`src/rtl/sar_pkg.sv`:
```
// Shared types and helpers for the SAR conversion sequencer.
package sar_pkg;

    localparam int unsigned DATA_W_DEF = 8;

    typedef enum logic [1:0] {
        StIdle,
        StStart,
        StWait,
        StHold
    } sar_state_e;

    function automatic int unsigned clog2(input int unsigned value);
        int unsigned res;
        res = 0;
        while ((32'd1 << res) < value) begin
            res++;
        end
        return res;
    endfunction

endpackage

```
`src/rtl/sar_conv_sequencer_if.sv`:
```
// SAR-side handshake (cnvst/eoc/sar) and result stream (dout/valid/ready).
interface sar_conv_sequencer_if #(
    parameter int unsigned DATA_W = sar_pkg::DATA_W_DEF
);
    logic              cnvst;
    logic              eoc;
    logic [DATA_W-1:0] sar;
    logic [DATA_W-1:0] dout;
    logic              dout_valid;
    logic              dout_ready;

    modport master (
        output cnvst, dout, dout_valid,
        input  eoc, sar, dout_ready
    );

    modport slave (
        input  cnvst, dout, dout_valid,
        output eoc, sar, dout_ready
    );
endinterface

```
`src/rtl/sar_result_fifo.sv`:
```
// Synchronous result FIFO with a registered head; a push when full and not popped is dropped.
module sar_result_fifo
    import sar_pkg::*;
#(
    parameter int unsigned WIDTH = 8,
    parameter int unsigned DEPTH = 4
) (
    input  logic             clk_i,
    input  logic             rst_ni,
    input  logic             push_i,
    input  logic [WIDTH-1:0] din_i,
    input  logic             pop_i,
    output logic             full_o,
    output logic             empty_o,
    output logic             drop_o,
    output logic [WIDTH-1:0] head_o
);
    localparam int unsigned AW = clog2(DEPTH);

    logic [AW:0]      wr_q, wr_d, rd_q, rd_d;
    logic [WIDTH-1:0] mem_q [DEPTH];
    logic [WIDTH-1:0] head_q, head_d;
    logic             push_ok, pop_ok;

    assign empty_o = (wr_q == rd_q);
    assign full_o  = (wr_q[AW] != rd_q[AW]) && (wr_q[AW-1:0] == rd_q[AW-1:0]);
    assign pop_ok  = pop_i && !empty_o;
    assign push_ok = push_i && (!full_o || pop_ok);
    assign drop_o  = push_i && !push_ok;
    assign head_o  = head_q;

    always_comb begin
        wr_d = wr_q + {{AW{1'b0}}, push_ok};
        rd_d = rd_q + {{AW{1'b0}}, pop_ok};
        // Head tracks the post-update memory so dout is ready the cycle after a push.
        if (push_ok && (wr_q[AW-1:0] == rd_d[AW-1:0])) begin
            head_d = din_i;
        end else begin
            head_d = mem_q[rd_d[AW-1:0]];
        end
    end

    always_ff @(posedge clk_i or negedge rst_ni) begin
        if (!rst_ni) begin
            wr_q   <= '0;
            rd_q   <= '0;
            head_q <= '0;
            for (int i = 0; i < int'(DEPTH); i++) begin
                mem_q[i] <= '0;
            end
        end else begin
            wr_q   <= wr_d;
            rd_q   <= rd_d;
            head_q <= head_d;
            if (push_ok) begin
                mem_q[wr_q[AW-1:0]] <= din_i;
            end
        end
    end

endmodule

```
`src/rtl/sar_conv_sequencer.sv`:
```
// Periodic SAR conversion initiator with result FIFO and sticky error flags.
// Define SAR_AVG4_EN to push the mean of every 4 completed conversions instead of raw results.
module sar_conv_sequencer
    import sar_pkg::*;
#(
    parameter int unsigned DATA_W     = DATA_W_DEF,
    parameter int unsigned PER_W      = 8,
    parameter int unsigned CNVST_W    = 2,
    parameter int unsigned TIMEOUT    = 64,
    parameter int unsigned FIFO_DEPTH = 4
) (
    input  logic                        clk_i,
    input  logic                        rst_ni,
    input  logic                        en_i,
    input  logic [PER_W-1:0]            period_i,
    input  logic                        clr_i,
    sar_conv_sequencer_if.master        bus_io,
    output logic                        overrun_o,
    output logic                        timeout_err_o,
    output logic                        busy_o
);
    localparam int unsigned CYC_MAX = (TIMEOUT > CNVST_W) ? TIMEOUT : CNVST_W;
    localparam int unsigned CYC_W   = clog2(CYC_MAX + 1);

    sar_state_e        state_q, state_d;
    logic [CYC_W-1:0]  cyc_q, cyc_d;
    logic [PER_W-1:0]  per_q, per_d;
    logic              cnvst_q, cnvst_d;
    logic              eoc_q;
    logic              overrun_q, timeout_q;
    logic              eoc_rise, complete, tmo_set, idle_entry;
    logic              push, fifo_full, fifo_empty, fifo_drop, pop;
    logic [DATA_W-1:0] push_data, fifo_head;

    assign eoc_rise = bus_io.eoc & ~eoc_q;

    always_comb begin
        state_d  = state_q;
        cyc_d    = cyc_q;
        per_d    = (per_q == '1) ? per_q : per_q + 1'b1;
        complete = 1'b0;
        tmo_set  = 1'b0;
        unique case (state_q)
            StIdle: begin
                if (en_i) state_d = StStart;
            end
            StStart: begin
                if (cyc_q == CYC_W'(CNVST_W - 1)) begin
                    state_d = StWait;
                    cyc_d   = '0;
                end else begin
                    cyc_d = cyc_q + 1'b1;
                end
            end
            StWait: begin
                if (eoc_rise) begin
                    complete = 1'b1;
                    state_d  = StHold;
                end else if (cyc_q == CYC_W'(TIMEOUT - 1)) begin
                    tmo_set = 1'b1;
                    state_d = StHold;
                end else begin
                    cyc_d = cyc_q + 1'b1;
                end
            end
            StHold: begin
                if (!en_i) begin
                    state_d = StIdle;
                end else if (per_q >= period_i) begin
                    state_d = StStart;
                end
            end
            default: state_d = StIdle;
        endcase
        if ((state_d == StStart) && (state_q != StStart)) begin
            per_d = PER_W'(1);
            cyc_d = '0;
        end
        cnvst_d    = (state_d == StStart);
        idle_entry = (state_d == StIdle) && (state_q != StIdle);
    end

`ifdef SAR_AVG4_EN
    logic [DATA_W+1:0] acc_q, acc_d, acc_sum;
    logic [1:0]        avg_cnt_q, avg_cnt_d;

    always_comb begin
        acc_sum   = acc_q + {2'b00, bus_io.sar};
        acc_d     = acc_q;
        avg_cnt_d = avg_cnt_q;
        push      = 1'b0;
        push_data = acc_sum[DATA_W+1:2];
        if (idle_entry) begin
            acc_d     = '0;
            avg_cnt_d = '0;
        end else if (complete) begin
            if (avg_cnt_q == 2'd3) begin
                push      = 1'b1;
                acc_d     = '0;
                avg_cnt_d = '0;
            end else begin
                acc_d     = acc_sum;
                avg_cnt_d = avg_cnt_q + 2'd1;
            end
        end
    end

    always_ff @(posedge clk_i or negedge rst_ni) begin
        if (!rst_ni) begin
            acc_q     <= '0;
            avg_cnt_q <= '0;
        end else begin
            acc_q     <= acc_d;
            avg_cnt_q <= avg_cnt_d;
        end
    end
`else
    assign push      = complete;
    assign push_data = bus_io.sar;
`endif

    assign pop = bus_io.dout_ready;

    sar_result_fifo #(
        .WIDTH (DATA_W),
        .DEPTH (FIFO_DEPTH)
    ) u_fifo (
        .clk_i   (clk_i),
        .rst_ni  (rst_ni),
        .push_i  (push),
        .din_i   (push_data),
        .pop_i   (pop),
        .full_o  (fifo_full),
        .empty_o (fifo_empty),
        .drop_o  (fifo_drop),
        .head_o  (fifo_head)
    );

    always_ff @(posedge clk_i or negedge rst_ni) begin
        if (!rst_ni) begin
            state_q   <= StIdle;
            cyc_q     <= '0;
            per_q     <= '0;
            cnvst_q   <= 1'b0;
            eoc_q     <= 1'b0;
            overrun_q <= 1'b0;
            timeout_q <= 1'b0;
        end else begin
            state_q   <= state_d;
            cyc_q     <= cyc_d;
            per_q     <= per_d;
            cnvst_q   <= cnvst_d;
            eoc_q     <= bus_io.eoc;
            // Set beats a coincident clear.
            overrun_q <= fifo_drop | (overrun_q & ~clr_i);
            timeout_q <= tmo_set | (timeout_q & ~clr_i);
        end
    end

    assign bus_io.cnvst      = cnvst_q;
    assign bus_io.dout       = fifo_head;
    assign bus_io.dout_valid = ~fifo_empty;
    assign overrun_o         = overrun_q;
    assign timeout_err_o     = timeout_q;
    assign busy_o            = (state_q != StIdle);

    logic unused_full;
    assign unused_full = fifo_full;

endmodule

```
`src/flat_wrapper.sv`:
```
// flat-port wrapper written by rule: the top's interface ports become plain ports
module sar_conv_sequencer_flat import sar_pkg::*;
#(
    parameter int unsigned DATA_W     = DATA_W_DEF,
    parameter int unsigned PER_W      = 8,
    parameter int unsigned CNVST_W    = 2,
    parameter int unsigned TIMEOUT    = 64,
    parameter int unsigned FIFO_DEPTH = 4
)
  (clk_i, rst_ni, en_i, period_i, clr_i, overrun_o, timeout_err_o, busy_o, bus_io_cnvst, bus_io_dout, bus_io_dout_valid, bus_io_eoc, bus_io_sar, bus_io_dout_ready);
  sar_conv_sequencer_if #(.DATA_W(DATA_W)) bus_io_i ();
  input  logic clk_i;
  input  logic rst_ni;
  input  logic en_i;
  input  logic [PER_W-1:0] period_i;
  input  logic clr_i;
  output logic overrun_o;
  output logic timeout_err_o;
  output logic busy_o;
  output wire logic [$bits(bus_io_i.cnvst)-1:0] bus_io_cnvst;
  output wire logic [$bits(bus_io_i.dout)-1:0] bus_io_dout;
  output wire logic [$bits(bus_io_i.dout_valid)-1:0] bus_io_dout_valid;
  input wire logic [$bits(bus_io_i.eoc)-1:0] bus_io_eoc;
  input wire logic [$bits(bus_io_i.sar)-1:0] bus_io_sar;
  input wire logic [$bits(bus_io_i.dout_ready)-1:0] bus_io_dout_ready;
  assign bus_io_cnvst = bus_io_i.cnvst;
  assign bus_io_dout = bus_io_i.dout;
  assign bus_io_dout_valid = bus_io_i.dout_valid;
  assign bus_io_i.eoc = bus_io_eoc;
  assign bus_io_i.sar = bus_io_sar;
  assign bus_io_i.dout_ready = bus_io_dout_ready;
  sar_conv_sequencer #(.DATA_W(DATA_W), .PER_W(PER_W), .CNVST_W(CNVST_W), .TIMEOUT(TIMEOUT), .FIFO_DEPTH(FIFO_DEPTH)) u_core (.clk_i(clk_i), .rst_ni(rst_ni), .en_i(en_i), .period_i(period_i), .clr_i(clr_i), .bus_io(bus_io_i), .overrun_o(overrun_o), .timeout_err_o(timeout_err_o), .busy_o(busy_o));
endmodule
```
`config.mk`:
```
export PLATFORM = ihp-sg13g2
export DESIGN_NAME = sar_conv_sequencer_flat
export DESIGN_NICKNAME = d
export VERILOG_FILES = /design/src/rtl/sar_pkg.sv /design/src/rtl/sar_conv_sequencer_if.sv /design/src/rtl/sar_result_fifo.sv /design/src/rtl/sar_conv_sequencer.sv /design/src/flat_wrapper.sv
export SDC_FILE = /design/constraint.sdc
export NUM_CORES = 1
export LEC_CHECK = 0
export ABC_CLOCK_PERIOD_IN_PS = 1850
export BUFFER_PORTS_ARGS = -buffer_cell sg13g2_buf_2
export CAP_MARGIN = 20
export CORE_AREA = 17 17 126 129
export CTS_BUF_LIST = sg13g2_buf_2 sg13g2_buf_4 sg13g2_buf_8
export CTS_CLUSTER_SIZE = 6
export DETAILED_ROUTE_END_ITERATION = 10
export DIE_AREA = 0 0 143 146
export PLACE_DENSITY = 0.84
export SLEW_MARGIN = 20
export SYNTH_ARGS = -nofsm -noshare
export SYNTH_HDL_FRONTEND = slang
export SYNTH_SLANG_ARGS = --single-unit
```
`constraint.sdc`:
```
create_clock -name clk_i -period 1.85 [get_ports clk_i]
set_input_delay 0.37 -clock clk_i [delete_from_list [all_inputs] [get_ports clk_i]]
set_output_delay 0.37 -clock clk_i [all_outputs]
set_load 0.02 [all_outputs]
```
`ihp-sg13g2_excerpts/config.mk`:
```
# Some lines of ihp-sg13g2/config.mk
# The design's config.mk overrides what is set with ?=.
export DONT_USE_CELLS += \
sg13g2_lgcp_1 \
sg13g2_sighold \
sg13g2_slgcp_1 \
sg13g2_dfrbp_2
export IO_PLACER_V ?= Metal2
export IO_PLACER_H ?= Metal3
export CORE_MARGIN ?= 17.5
export PLACE_DENSITY ?= 0.65
export MIN_ROUTING_LAYER    ?= Metal2
export MAX_ROUTING_LAYER    ?= Metal5
```
`ihp-sg13g2_excerpts/tech.lef`:
```
# Some lines of ihp-sg13g2/lef/sg13g2_tech.lef
LAYER Metal2
  TYPE ROUTING ;
  DIRECTION VERTICAL ;
  PITCH 0.48 ;
  WIDTH 0.20 ;
END Metal2
LAYER Metal3
  TYPE ROUTING ;
  DIRECTION HORIZONTAL ;
  PITCH 0.42 ;
  WIDTH 0.20 ;
END Metal3
LAYER Metal4
  TYPE ROUTING ;
  DIRECTION VERTICAL ;
  PITCH 0.48 ;
  WIDTH 0.20 ;
END Metal4
LAYER Metal5
  TYPE ROUTING ;
  DIRECTION HORIZONTAL ;
  PITCH 0.42 ;
  WIDTH 0.20 ;
END Metal5
# Some lines of ihp-sg13g2/lef/sg13g2_stdcell.lef
SITE CoreSite
  CLASS CORE ;
  SIZE 0.48 BY 3.78 ;
END CoreSite
```
`ihp-sg13g2_excerpts/setRC.tcl`:
```
# Some lines of ihp-sg13g2/setRC.tcl
# kohm/um and pF/um, for estimates until the routed wires are extracted.
set_layer_rc -layer Metal2 -resistance 2.53519E-03 -capacitance 1.69121E-04
set_layer_rc -layer Metal3 -resistance 1.54329E-03 -capacitance 1.82832E-04
set_layer_rc -layer Metal4 -resistance 6.31424E-04 -capacitance 1.66454E-04
set_layer_rc -layer Metal5 -resistance 6.84051E-04 -capacitance 8.57431E-05
set_wire_rc -signal -resistance 2.07259E-03 -capacitance 1.73072E-04
set_wire_rc -clock -resistance 2.48603E-03 -capacitance 1.44812E-04
```
`ihp-sg13g2_excerpts/cells.lib`:
```
/* Parts of the Liberty data used for synthesis and timing (excerpt, values as in the source). It
   holds, for a selection of cell families, the type with the most instances after synthesis (run
   1). It also covers part of the worst setup path after synthesis (run 1). Delay tables are given
   for some arcs of that path, cut to the rows and columns near its slews and loads. Where several
   tables fit an arc's edges, the slowest sets its delay; tables that set no delay on this path are
   left out. Everything else is left out. */
/* ihp-sg13g2/lib/sg13g2_stdcell_typ_1p20V_25C.lib */
library (sg13g2_stdcell_typ_1p20V_25C) {
  delay_model : table_lookup;
  capacitive_load_unit (1,pf);
  leakage_power_unit : "1pW";
  time_unit : "1ns";
  voltage_unit : "1V";
  nom_temperature : 25;
  nom_voltage : 1.2;
  operating_conditions (sg13g2_stdcell_typ_1p20V_25C) {
    process : 1;
    temperature : 25;
    voltage : 1.2;
  }
  lu_table_template (TIMING_DELAY_7x7ds1) {
    variable_1 : input_net_transition;
    variable_2 : total_output_net_capacitance;
  }
  cell (sg13g2_a21oi_1) {
    area : 9.072;
    pin (Y) {
      direction : "output";
      function : "!((A1*A2)+B1)";
      max_capacitance : 0.3;
      timing () {
        related_pin : "B1";
        timing_sense : negative_unate;
        timing_type : combinational;
        when : "(A1 * !A2)";
        cell_rise (TIMING_DELAY_7x7ds1) {
          index_1 ("0.0186, 0.0966");
          index_2 ("0.001, 0.0234, 0.039");
          values ( \
            "0.0442518, 0.177882, 0.26846", \
            "0.0714742, 0.213119, 0.303945" \
          );
        }
      }
    }
    pin (A1) {
      direction : "input";
      capacitance : 0.00301392;
      rise_capacitance : 0.00298592;
      fall_capacitance : 0.00304192;
    }
    pin (A2) {
      direction : "input";
      capacitance : 0.00304949;
      rise_capacitance : 0.00309582;
      fall_capacitance : 0.00300316;
    }
    pin (B1) {
      direction : "input";
      capacitance : 0.00287829;
      rise_capacitance : 0.0029488;
      fall_capacitance : 0.00280779;
    }
  }
  cell (sg13g2_buf_4) {
    area : 14.5152;
    pin (X) {
      direction : "output";
      function : "A";
      max_capacitance : 1.2;
      timing () {
        related_pin : "A";
        timing_sense : positive_unate;
        timing_type : combinational;
        cell_rise (TIMING_DELAY_7x7ds1) {
          index_1 ("0.0186, 0.0966, 0.174");
          index_2 ("0.001, 0.0936");
          values ( \
            "0.0708627, 0.146472", \
            "0.112562, 0.189354", \
            "0.142069, 0.221334" \
          );
        }
      }
    }
    pin (A) {
      direction : "input";
      capacitance : 0.00370215;
      rise_capacitance : 0.0038592;
      fall_capacitance : 0.00354511;
    }
  }
  cell (sg13g2_dfrbpq_1) {
    area : 48.9888;
    cell_leakage_power : 510.516;
    pin (Q) {
      direction : "output";
      function : "IQ";
      max_capacitance : 0.3;
    }
    pin (CLK) {
      direction : "input";
      capacitance : 0.00276968;
      rise_capacitance : 0.00296935;
      fall_capacitance : 0.00253673;
    }
    pin (D) {
      direction : "input";
      capacitance : 0.00141962;
      rise_capacitance : 0.00140953;
      fall_capacitance : 0.00142972;
    }
    pin (RESET_B) {
      direction : "input";
      capacitance : 0.00508666;
      rise_capacitance : 0.00509659;
      fall_capacitance : 0.00507838;
    }
    ff (IQ,IQN) {
      clear : "RESET_B'";
      clocked_on : "CLK";
      next_state : "D";
    }
  }
  cell (sg13g2_inv_1) {
    area : 5.4432;
    cell_leakage_power : 63.0032;
    pin (Y) {
      direction : "output";
      function : "!(A)";
      max_capacitance : 0.3;
    }
    pin (A) {
      direction : "input";
      capacitance : 0.00286745;
      rise_capacitance : 0.0029192;
      fall_capacitance : 0.00281571;
    }
  }
  cell (sg13g2_mux2_1) {
    area : 18.144;
    cell_leakage_power : 246.339;
    pin (X) {
      direction : "output";
      function : "(!S*A0)+(S*A1)";
      max_capacitance : 0.3;
      timing () {
        related_pin : "S";
        timing_sense : negative_unate;
        timing_type : combinational;
        when : "(A0 * !A1)";
        cell_fall (TIMING_DELAY_7x7ds1) {
          index_1 ("0.0186, 0.0966");
          index_2 ("0.001, 0.0234");
          values ( \
            "0.138607, 0.204684", \
            "0.171992, 0.237997" \
          );
        }
      }
    }
    pin (A0) {
      direction : "input";
      capacitance : 0.00278055;
      rise_capacitance : 0.00282301;
      fall_capacitance : 0.00273808;
    }
    pin (A1) {
      direction : "input";
      capacitance : 0.00288461;
      rise_capacitance : 0.0029269;
      fall_capacitance : 0.00284232;
    }
    pin (S) {
      direction : "input";
      capacitance : 0.00505031;
      rise_capacitance : 0.00509659;
      fall_capacitance : 0.00500403;
    }
  }
  cell (sg13g2_nand2_1) {
    area : 7.2576;
    pin (Y) {
      direction : "output";
      function : "!(A*B)";
      max_capacitance : 0.3;
      timing () {
        related_pin : "A";
        timing_sense : negative_unate;
        timing_type : combinational;
        cell_fall (TIMING_DELAY_7x7ds1) {
          index_1 ("0.0186, 0.0966, 0.174, 0.3294");
          index_2 ("0.001, 0.0234");
          values ( \
            "0.0301493, 0.124142", \
            "0.0529312, 0.165599", \
            "0.0657727, 0.201198", \
            "0.083334, 0.257155" \
          );
        }
      }
    }
    pin (A) {
      direction : "input";
      capacitance : 0.00288593;
      rise_capacitance : 0.00292764;
      fall_capacitance : 0.00284422;
    }
    pin (B) {
      direction : "input";
      capacitance : 0.00297812;
      rise_capacitance : 0.00309603;
      fall_capacitance : 0.0028602;
    }
  }
  cell (sg13g2_nor2_1) {
    area : 7.2576;
    cell_leakage_power : 82.9235;
    pin (Y) {
      direction : "output";
      function : "!(A+B)";
      max_capacitance : 0.3;
    }
    pin (A) {
      direction : "input";
      capacitance : 0.00304068;
      rise_capacitance : 0.00301218;
      fall_capacitance : 0.00306918;
    }
    pin (B) {
      direction : "input";
      capacitance : 0.00291906;
      rise_capacitance : 0.00299277;
      fall_capacitance : 0.00284534;
    }
  }
  cell (sg13g2_nor2b_1) {
    area : 9.072;
    pin (Y) {
      direction : "output";
      function : "!(A+!B_N)";
      max_capacitance : 0.3;
      timing () {
        related_pin : "B_N";
        timing_sense : positive_unate;
        timing_type : combinational;
        cell_rise (TIMING_DELAY_7x7ds1) {
          index_1 ("0.0186, 0.0966, 0.174, 0.3294");
          index_2 ("0.001, 0.0234");
          values ( \
            "0.0718906, 0.203199", \
            "0.105429, 0.236985", \
            "0.126989, 0.258726", \
            "0.15766, 0.290193" \
          );
        }
      }
    }
    pin (A) {
      direction : "input";
      capacitance : 0.00292348;
      rise_capacitance : 0.00299738;
      fall_capacitance : 0.00284958;
    }
    pin (B_N) {
      direction : "input";
      capacitance : 0.00226593;
      rise_capacitance : 0.00229613;
      fall_capacitance : 0.00223574;
    }
  }
  cell (sg13g2_o21ai_1) {
    area : 9.072;
    cell_leakage_power : 126.64;
    pin (Y) {
      direction : "output";
      function : "!((A1+A2)*B1)";
      max_capacitance : 0.3;
    }
    pin (A1) {
      direction : "input";
      capacitance : 0.00337155;
      rise_capacitance : 0.00346418;
      fall_capacitance : 0.00327892;
    }
    pin (A2) {
      direction : "input";
      capacitance : 0.0033406;
      rise_capacitance : 0.00352754;
      fall_capacitance : 0.00315366;
    }
    pin (B1) {
      direction : "input";
      capacitance : 0.00320963;
      rise_capacitance : 0.00329962;
      fall_capacitance : 0.00311964;
    }
  }
}
```
* Use of the excerpt's cells after synthesis (run 1)
** Instances and area
- dfrbpq_1 :: number 67, total area 3282.2 µm²
- mux2_1 :: number 42, total area 762.0 µm²
- inv_1 :: number 35, total area 190.5 µm²
- o21ai_1 :: number 34, total area 308.4 µm²
- nor2_1 :: number 24, total area 174.2 µm²
- nand2_1 :: number 19, total area 137.9 µm²
- a21oi_1 :: number 16, total area 145.2 µm²
- nor2b_1 :: number 14, total area 127.0 µm²
- buf_4 :: number 3, total area 43.5 µm²
- types not in the excerpt (20) :: number 102, total area 1226.5 µm²
- total :: number 356, total area 6397.5 µm²

* Worst setup path after synthesis (run 1), arc by arc
Ideal clock, no wire load.
** Start of the path
- Path type :: input-to-reg
- Input arrival :: 0.3700 ns
** Arc by arc
- nor2b_1 :: timing arc B_N->Y, edge in and out rise->rise, input slew 0.0000 ns, load 0.0118 pF, cell delay 0.1272 ns
- nand2_1 :: timing arc A->Y, edge in and out rise->fall, input slew 0.1155 ns, load 0.0028 pF, cell delay 0.0656 ns
- a21oi_1 :: timing arc B1->Y, edge in and out fall->rise, input slew 0.0465 ns, load 0.0162 pF, cell delay 0.1468 ns
- nor2b_1 :: timing arc B_N->Y, edge in and out rise->rise, input slew 0.1614 ns, load 0.0049 pF, cell delay 0.1463 ns
- nor2b_1 :: timing arc B_N->Y, edge in and out rise->rise, input slew 0.0679 ns, load 0.0039 pF, cell delay 0.1099 ns
- buf_4 :: timing arc A->X, edge in and out rise->rise, input slew 0.0524 ns, load 0.0408 pF, cell delay 0.1216 ns
- mux2_1 :: timing arc S->X, edge in and out rise->fall, input slew 0.0578 ns, load 0.0014 pF, cell delay 0.1567 ns
** At the end point
- Data arrival time :: 1.2442 ns
- Data required time :: 1.7283 ns
- Path slack :: 0.4841 ns

==> results.py, run 1 <==
metrics = {
    "timing": {
        "hold_viol": 0,
        "setup_viol": 0,
        "relSlewSlack_pct": 81.8,
        "fin_crit_sh_pct": 92.9,
        "min_period_ps": 1720,
        "setup_ws_ps": 131,
        "rsz0062_at_grt": "false",
        "worstMarginPinSlew_ps": 457,
        "timing.fmax_ghz": 0.582,
        "slew_viol_final": 0,
        "hold_ws_ps": 136,
        "final.setup_skew_ps": 4.67,
        "final.setup.tns_ps": 0,
        "drv_fanout": 1,
    },
    "drt": {
        "vias": 2850,
        "finalWirelength_mm": 11.3,
        "viasPerCell": 6.54,
        "drc": 0,
        "firstDrtPassIters": 4,
        "drt_iter0_drc": 177,
        "ant_nets": 0,
        "post_drt_wl_per_cell_um": 25.8,
    },
    "floorplanning": {
        "rows": 29,
        "ioPinCount": 35,
        "start_util_pct": 53.8,
        "taps": 0,
        "die_area_um2": 20900,
        "core_area_um2": 11900,
        "die_x_um": 143,
        "fp.dieH_um": 146,
    },
    "placed_design": {
        "port_buffers": 34,
        "gp_congestion": 0.472,
        "hpwl_mm": 8.08,
        "dpl_worst_slack_ps": 121,
    },
    "setup_path": {
        "cp_num_buf_inv": 2,
        "cp_slowest_cell": "dfrbpq_1",
        "worst-setup-path-type": "reg2out",
        "required_ps": 1480,
        "endpoint_kind": "output port",
        "cp-start-kind": "flip-flop",
        "cp_top_family": "buffers and inverters",
        "path_max_fanout": 8,
        "arrival_ps": 1350,
        "path_cells": "xor2_1 > nand3b_1 > buf_1 > buf_2",
        "slowest_delay_ps": 260,
    },
    "global_routing": {
        "grt_usage_pct": 7.74,
        "grt_pass1_vias": 2868,
        "antenna_found_initial": 0,
        "grt_max_degree": 17,
        "grt_overflow": 0,
        "grt_first_pass_wirelength_mm": 18.1,
    },
    "logic_synthesis": {
        "synth_nets": 378,
        "synth_area_um2": 6400,
        "synth_top_area_share_pct": 51.3,
        "ys_types": 29,
        "yosys_register_bits": 67,
        "netlist_top_cells_area": "dfrbpq_1 51%, mux2_1 12%, o21ai_1 4.8%, inv_1 3.0%, a221oi_1 2.7%",
        "avgSynthCellArea_um2": 18.0,
        "synth_commonest_cells": "67 x dfrbpq_1, 42 x mux2_1, 35 x inv_1, 34 x o21ai_1, 24 x nor2_1",
        "synthCells": 356,
        "synth_ff_type": "dfrbpq_1",
        "yosysTopAreaCell": "dfrbpq_1",
        "yosys_warnings": 1,
        "synth.most_common_cell": "dfrbpq_1",
        "synth_seq_area_share_pct": 51.3,
    },
    "run": {
        "cap_violations": 0,
    },
    "pwr": {
        "power_density_nw_per_um2": 691,
        "p_leak_nw": 337,
        "ir_drop_v": 0.00648,
    },
    "clock_tree": {
        "holdBufCountCts": 0,
        "clockRootBuffer": "buf_4",
        "cts_tree": "built",
        "htreeDepth": 4,
        "clk_pin_slew_ps": 30,
        "numCtsBuffers": 17,
        "clk_latency_ps": 340,
        "cts.path.max_buffers": 2,
        "clock-sinks": 67,
    },
    "final_layout": {
        "fin_nets": 447,
        "nFillCells": 622,
        "areaGrowthSynthToFinish_pct": 12.2,
        "diodes": 0,
        "layout-drive-gt1-share_pct": 12.4,
    },
    "outcome": {
        "outcome": "complete, but fails checks",
        "violations": "fanout limit",
    },
    "min_path": {
        "hold_class": "in2reg",
    },
}
==> layer usage <==
metal / wire (um) / share of wire, % / track usage [%]
Metal3: 4910 / 44 / 12.0
Metal2: 5870 / 52 / 19.1
Metal5: 2 / 0.018 / 0
Metal4: 475 / 4.2 / 0.624
==> final timing paths <==
| kind | from | to | slack [ps] | cells past startpoint |
|---|---|---|---|---|
| max | u_core.u_fifo.rd_q[0] | bus_io_dout_valid | 130 | 4 |
| min | bus_io_eoc | u_core.eoc_q | 140 | 1 |
| max reg2reg | u_core.u_fifo.rd_q[0] | u_core.u_fifo.head_o[2] | 150 | 7 |
| min reg2reg | u_core.per_q[7] | u_core.per_q[7] | 280 | 2 |
| max in group asynchronous | rst_ni | u_core.per_q[4] | 1050 | 3 |
| min in group asynchronous | rst_ni | u_core.u_fifo.head_o[1] | 260 | 1 |
==> registers in the layout (all words and copies together), names as in the netlist <==
| signal | count |
|---|---|
| u_core.u_fifo.mem_q | 32 |
| u_core.per_q | 8 |
| u_core.u_fifo.head_o | 8 |
| u_core.cyc_q | 7 |
| u_core.u_fifo.rd_q | 3 |
| u_core.u_fifo.wr_q | 3 |
| u_core.state_q | 2 |
| u_core.bus_io.cnvst | 1 |
| u_core.eoc_q | 1 |
| u_core.overrun_o | 1 |
| u_core.timeout_err_o | 1 |
==> through the flow <==
stage | total power [mW] | utilization, % | cells | instance area [um^2]
after floorplan | 3.54 | - | 356 | 6400
after detailed placement | 3.85 | 56.3 | 404 | 6700
after global placement | 3.78 | 56.3 | 404 | 6700
final | 4.96 | 60.4 | 436 | 7180
after global routing | 5.22 | 60.4 | 436 | 7180
after CTS | 4.96 | 60.2 | 434 | 7160
==> report_power, final <==
group	switching, mW	total, mW	internal (mW)
Combinational	0.683	1.23	0.550
Clock	0.422	1.10	0.672
Sequential	0.180	2.63	2.45
Total	1.29	4.96	3.67
==> cell usage in the layout (no fill, tap or decap), types with 5 or more instances in the layout <==
| cell | instances |
|---|---|
| xnor2_1 | 8 |
| nor2b_1 | 14 |
| dfrbpq_1 | 67 |
| buf_2 | 35 |
| a221oi_1 | 12 |
| nor3_1 | 5 |
| mux2_1 | 42 |
| nand3_1 | 17 |
| xor2_1 | 5 |
| inv_1 | 48 |
| nor2_1 | 24 |
| a21o_1 | 10 |
| a21oi_1 | 16 |
| buf_8 | 16 |
| buf_1 | 28 |
| nand2_1 | 19 |
| nand2b_1 | 11 |
| and2_1 | 8 |
| o21ai_1 | 34 |
==> final cells by class <==
cell class / instances / area, um^2 / share of cell area (%)
clock inverter: 13 / 70.8 / 0.986
sequential: 67 / 3280 / 45.7
multi-input combinational: 241 / 2720 / 37.9
inverter: 35 / 191 / 2.65
clock buffer: 17 / 392 / 5.46
timing repair buffer: 63 / 521 / 7.25
==> cell families (layout without fill, tap and decap cells) <==
kind of cell           count (synthesis)  count (layout)  share of synthesized area (%)
AND/OR/NAND/NOR                      112             112                           15.1
AO/OA/AOI/OAI                         73              73                           12.0
flip-flops                            67              67                           51.3
buffers and inverters                 48             128                           6.15
multiplexers                          43              43                           12.5
XOR/XNOR                              13              13                           2.95
==> repair_timing <==
action / CTS / global route
gates resized for setup: 0 / 1
setup buffers: 0 / 2
setup endpoints to repair: 0 / 9
(Power assumes the default switching activity.)
==> run 2: changes to the inputs <==
--- a/config.mk
+++ b/config.mk
@@ -5,15 +5,15 @@
 export SDC_FILE = /design/constraint.sdc
 export NUM_CORES = 1
 export LEC_CHECK = 0
-export ABC_CLOCK_PERIOD_IN_PS = 1850
+export ABC_CLOCK_PERIOD_IN_PS = 1450
 export BUFFER_PORTS_ARGS = -buffer_cell sg13g2_buf_2
 export CAP_MARGIN = 20
-export CORE_AREA = 17 17 126 129
+export CORE_AREA = 17 17 127 130
 export CTS_BUF_LIST = sg13g2_buf_2 sg13g2_buf_4 sg13g2_buf_8
 export CTS_CLUSTER_SIZE = 6
 export DETAILED_ROUTE_END_ITERATION = 10
-export DIE_AREA = 0 0 143 146
-export PLACE_DENSITY = 0.84
+export DIE_AREA = 0 0 144 147
+export PLACE_DENSITY = 0.8
 export SLEW_MARGIN = 20
 export SYNTH_ARGS = -nofsm -noshare
 export SYNTH_HDL_FRONTEND = slang
==> constraint.sdc (replaced) <==
create_clock -name clk_i -period 1.45 [get_ports clk_i]
set_input_delay 0.29 -clock clk_i [delete_from_list [all_inputs] [get_ports clk_i]]
set_output_delay 0.29 -clock clk_i [all_outputs]
set_load 0.02 [all_outputs]
==> run 2 against run 1 <==
The flow still finishes with violations (fanout limit). Combinational power up 47%. Die area up 1.4%. Clock power up 26%. Clock skew about the same.
==> results.py, run 2 (synthesis gave the netlist of run 1 again) <==
metrics = {
    "drt": {
        "vias": 2831,
        "drt_iter0_drc": 202,
        "post_drt_wl_per_cell_um": 24.3,
        "drc": 0,
        "viasPerCell": 6.14,
        "firstDrtPassIters": 4,
        "ant_nets": 0,
        "finalWirelength_mm": 11.2,
    },
    "final_layout": {
        "instances_no_fill": 461,
        "design_area_um2": 7500,
        "fin_nets": 472,
        "largest_register_ffs": 32,
        "final_cell_mix": "66 x dfrbpq_1, 48 x inv_1, 43 x buf_2",
        "layout-drive-gt1-share_pct": 15.0,
        "diodes": 0,
        "final_common_cell": "dfrbpq_1",
        "top_register": "u_core.u_fifo.mem_q",
        "nFillCells": 611,
        "final_util_pct": 62.5,
        "areaGrowthSynthToFinish_pct": 17.2,
    },
    "timing": {
        "final.setup_skew_ps": 4.60,
        "final.setup.tns_ps": 0,
        "timing.fmax_ghz": 0.706,
        "worstMarginPinSlew_ps": 225,
        "rsz0062_at_grt": "true",
        "min_period_ps": 1420,
        "fin_crit_sh_pct": 97.7,
        "setup_ws_ps": 33.3,
        "setup_viol": 0,
        "slew_viol_final": 0,
        "hold_viol": 0,
        "relSlewSlack_pct": 91.0,
        "drv_fanout": 1,
    },
    "clock_tree": {
        "htreeDepth": 4,
        "clk_latency_ps": 330,
        "clk_pin_slew_ps": 30,
        "clockRootBuffer": "buf_4",
        "clock-sinks": 67,
        "cts_tree": "built",
        "numCtsBuffers": 17,
        "cts.path.max_buffers": 2,
    },
    "placed_design": {
        "port_buffers": 34,
        "dpl_worst_slack_ps": -23.4,
        "place_area_um2": 6910,
        "hpwl_mm": 8.05,
        "gp_congestion": 0.499,
        "dp_cells": 423,
    },
    "floorplanning": {
        "die_area_um2": 21200,
        "core_area_um2": 12000,
        "fp.dieH_um": 147,
        "rows": 29,
        "taps": 0,
        "ioPinCount": 35,
        "die_x_um": 144,
        "start_util_pct": 53.3,
    },
    "global_routing": {
        "grt_usage_pct": 7.58,
        "grt_overflow": 0,
        "grt_pass1_vias": 2946,
        "metal3_usage_pct": 11.5,
        "grt.busiest_layer": "Metal2",
        "grt_first_pass_wirelength_mm": 18.3,
        "grt_max_degree": 17,
        "grtUsagemetal2_pct": 19.9,
        "antenna_found_initial": 0,
        "metal4_usage_pct": 0.111,
    },
    "min_path": {
        "hold_class": "in2reg",
    },
    "setup_path": {
        "endpoint_kind": "flip-flop",
        "path_max_fanout": 8,
        "required_ps": 1670,
        "cp-start-kind": "flip-flop",
        "worst-setup-path-type": "reg2reg",
        "arrival_ps": 1630,
    },
    "run": {
        "cap_violations": 0,
    },
    "pwr": {
        "power_density_nw_per_um2": 870,
        "p_leak_nw": 326,
        "ir_drop_v": 0.00897,
    },
    "outcome": {
        "outcome": "complete, but fails checks",
        "violations": "fanout limit",
    },
}
==> run 2: worst paths after layout <==
path	depth (start not counted)	start	slack [ps]	end
worst max-delay path	8	u_core.u_fifo.rd_q[2]	30	u_core.u_fifo.head_o[4]
worst min-delay path	1	bus_io_eoc	60	u_core.eoc_q
worst max register to register	8	u_core.u_fifo.rd_q[2]	30	u_core.u_fifo.head_o[4]
worst min register to register	2	u_core.per_q[7]	300	u_core.per_q[7]
max in group asynchronous	3	rst_ni	810	u_core.u_fifo.mem_q[23]
min in group asynchronous	1	rst_ni	200	u_core.u_fifo.mem_q[9]
==> run 2: critical path: stages (launching register included) <==
cell and delay [ps]:
dfrbpq_1 200, xnor2_1 120, buf_2 100, and2_1 80, a221oi_1 220, xor2_1 160
and3_1 150, buf_8 110, mux2_1 160
==> run 2: report_power, final <==
| group | switching, mW | internal (mW) |
|---|---|---|
| logic | 0.948 | 0.863 |
| clock network | 0.536 | 0.858 |
| registers | 0.192 | 3.13 |
==> run 2: final cells by class <==
type / count / area [um^2] / area share (%)
clock inverters: 13 / 70.8 / 0.944
repair buffers: 88 / 836 / 11.2
inverters: 35 / 191 / 2.54
multi-input cells: 241 / 2720 / 36.3
flip-flops and latches: 67 / 3280 / 43.8
clock buffers: 17 / 392 / 5.23
==> run 2: stage by stage <==
step | hold slack (ps) | power, mW
after floorplan | 262 | 4.52
after CTS | 42.4 | 6.42
final | 55.0 | 6.53
after global placement | 273 | 4.90
after detailed placement | 280 | 4.97
after global routing | 23.4 | 6.87
==> run 2: routing by layer <==
| layer | part of all wire [%] | wire, um | up-vias |
|---|---|---|---|
| Metal4 | 2.4 | 274 | 0 |
| Metal3 | 42 | 4740 | 75 |
| Metal1 | - | - | 1489 |
| Metal5 | 0 | 0 | - |
| Metal2 | 55 | 6170 | 1267 |
==> run 2: what timing repair did <==
action | CTS | global route
setup endpoints to repair | 8 | 14
hold buffers | 0 | 0
endpoints found under the hold margin | 0 | 0
resized for setup | 2 | 11
pin swaps | 2 | 7
setup buffers | 4 | 4
==> run 3: changes to the inputs <==
--- a/config.mk
+++ b/config.mk
@@ -13,7 +13,8 @@
 export CTS_CLUSTER_SIZE = 6
 export DETAILED_ROUTE_END_ITERATION = 10
 export DIE_AREA = 0 0 144 147
-export PLACE_DENSITY = 0.8
+export GPL_ROUTABILITY_DRIVEN = 0
+export PLACE_DENSITY = 0.83
 export SLEW_MARGIN = 20
 export SYNTH_ARGS = -nofsm -noshare
 export SYNTH_HDL_FRONTEND = slang
==> run 3 against run 2 <==
Sequential power about the same. The run still ends with fanout limit unresolved. Cell area decreased by 0.31%. Setup slack got worse by 20 ps. Wire length increased by 4.1%. Critical path depth increased by 1. Sequential share of layout area increased by 0.19 points. Sequential cell count unchanged. Clock-buffer cell count unchanged.
==> results.py, run 3 (synthesis gave the netlist of run 1 again) <==
metrics = {
    "outcome": {
        "outcome": "complete, but fails checks",
        "violations": "fanout limit",
    },
    "placed_design": {
        "hpwl_mm": 8.38,
        "dpl_worst_slack_ps": -18.5,
        "port_buffers": 34,
    },
    "floorplanning": {
        "core_area_um2": 12000,
        "rows": 29,
        "die_x_um": 144,
        "ioPinCount": 35,
        "fp.dieH_um": 147,
        "start_util_pct": 53.3,
        "taps": 0,
        "die_area_um2": 21200,
    },
    "global_routing": {
        "grt_overflow": 0,
        "grt_max_degree": 17,
        "grt_usage_pct": 7.75,
        "antenna_found_initial": 0,
        "grt_pass1_vias": 2957,
        "grt_first_pass_wirelength_mm": 18.4,
    },
    "timing": {
        "fin_crit_sh_pct": 99.1,
        "final.setup_skew_ps": 5.65,
        "min_period_ps": 1440,
        "worstMarginPinSlew_ps": 256,
        "setup_ws_ps": 13.2,
        "final.setup.tns_ps": 0,
        "setup_viol": 0,
        "slew_viol_final": 0,
        "timing.fmax_ghz": 0.696,
        "drv_fanout": 1,
        "rsz0062_at_grt": "true",
        "relSlewSlack_pct": 89.8,
        "hold_viol": 0,
    },
    "pwr": {
        "sw_frac_of_total_pct": 25.9,
        "combPwrFrac_pct": 27.7,
        "ir_drop_v": 0.0126,
        "cellInternalPower_mw": 4.83,
        "p_seq_share_pct": 51.0,
        "fin_total_pwr_mw": 6.52,
        "power_density_nw_per_um2": 873,
        "p_leak_nw": 331,
        "p_switching_mw": 1.69,
        "p_clk_share_pct": 21.3,
    },
    "drt": {
        "firstDrtPassIters": 4,
        "finalWirelength_mm": 11.6,
        "ant_nets": 0,
        "vias": 2908,
        "viasPerCell": 6.34,
        "drc": 0,
        "post_drt_wl_per_cell_um": 25.4,
        "drt_iter0_drc": 233,
    },
    "final_layout": {
        "final_common_cell": "dfrbpq_1",
        "diodes": 0,
        "areaGrowthSynthToFinish_pct": 16.8,
        "fin_nets": 470,
        "layout-drive-gt1-share_pct": 16.1,
        "final_cell_mix": "64 x dfrbpq_1, 48 x inv_1, 44 x buf_2",
        "largest_register_ffs": 32,
        "top_register": "u_core.u_fifo.mem_q",
    },
    "clock_tree": {
        "cts.path.max_buffers": 2,
        "clk_latency_ps": 330,
        "cts_tree": "built",
        "numCtsBuffers": 17,
        "clk_pin_slew_ps": 30,
        "holdBufCountCts": 0,
        "clock-sinks": 67,
        "clockRootBuffer": "buf_4",
        "htreeDepth": 4,
    },
    "setup_path": {
        "required_ps": 1660,
        "arrival_ps": 1650,
        "cp-start-kind": "flip-flop",
        "r2r_cells": 9,
        "worst-setup-path-type": "reg2reg",
        "endpoint_kind": "flip-flop",
        "path_max_fanout": 8,
    },
    "run": {
        "cap_violations": 0,
    },
    "min_path": {
        "hold_class": "in2reg",
        "hold_path_depth": 1,
    },
}
==> run 3: what timing repair did <==
action | in CTS | in global routing
setup buffers | 4 | 5
pin swaps | 1 | 7
resized for setup | 2 | 13
cloned | 0 | 0
setup endpoints to repair | 9 | 38
==> run 3: through the flow <==
| step | utilization [%] | instances | instance area (um^2) | hold slack (ps) |
|---|---|---|---|---|
| after floorplan | - | 356 | 6400 | 262 |
| after global placement | 57.4 | 420 | 6890 | 274 |
| after detailed placement | 57.4 | 420 | 6890 | 275 |
| after CTS | 61.5 | 454 | 7380 | 48.9 |
| after global routing | 62.3 | 459 | 7470 | 29.5 |
| final | 62.3 | 459 | 7470 | 61.8 |
==> run 3: final timing paths <==
kind	from	endpoint	slack, ps
max reg2reg	u_core.u_fifo.rd_q[0]	u_core.u_fifo.head_o[5]	10
max	u_core.u_fifo.rd_q[0]	u_core.u_fifo.head_o[5]	10
min in group asynchronous	rst_ni	u_core.u_fifo.mem_q[27]	190
max in group asynchronous	rst_ni	u_core.u_fifo.head_o[6]	720
min reg2reg	u_core.per_q[7]	u_core.per_q[7]	280
min	bus_io_eoc	u_core.eoc_q	60
==> run 3: layout make-up <==
cell class	count	area, um^2
fillers	593	4520
flip-flops and latches	67	3290
repair buffers	86	802
inverters	35	191
multi-input cells	241	2730
clock buffers	17	392
clock inverters	13	70.8
==> run 3: power by group through the flow <==
stage	Combinational, mW	Sequential, mW	Clock, mW
floorplan	1.16	3.37	0
global placement	1.55	3.33	0
detailed placement	1.63	3.34	0
CTS	1.67	3.32	1.41
global route	1.98	3.36	1.50
finish	1.81	3.32	1.39
==> run 3: routing by layer <==
metal   wire length (um)  vias to the layer above  track usage [%]
Metal3              5040                      108             11.7
Metal2              6020                     1331             20.3
Metal1                 -                     1469                -
Metal4               575                        0            0.199
Metal5                 0                        -                0
==> run 3: worst max-delay path, cell delays in order, from the launching register on <==
cell and delay (ps):
dfrbpq_1 190, xor2_1 150, buf_1 110, nor2b_2 60, a221oi_1 160, buf_2 130, xor2_1 100, and3_1 150
buf_8 100, mux2_1 160
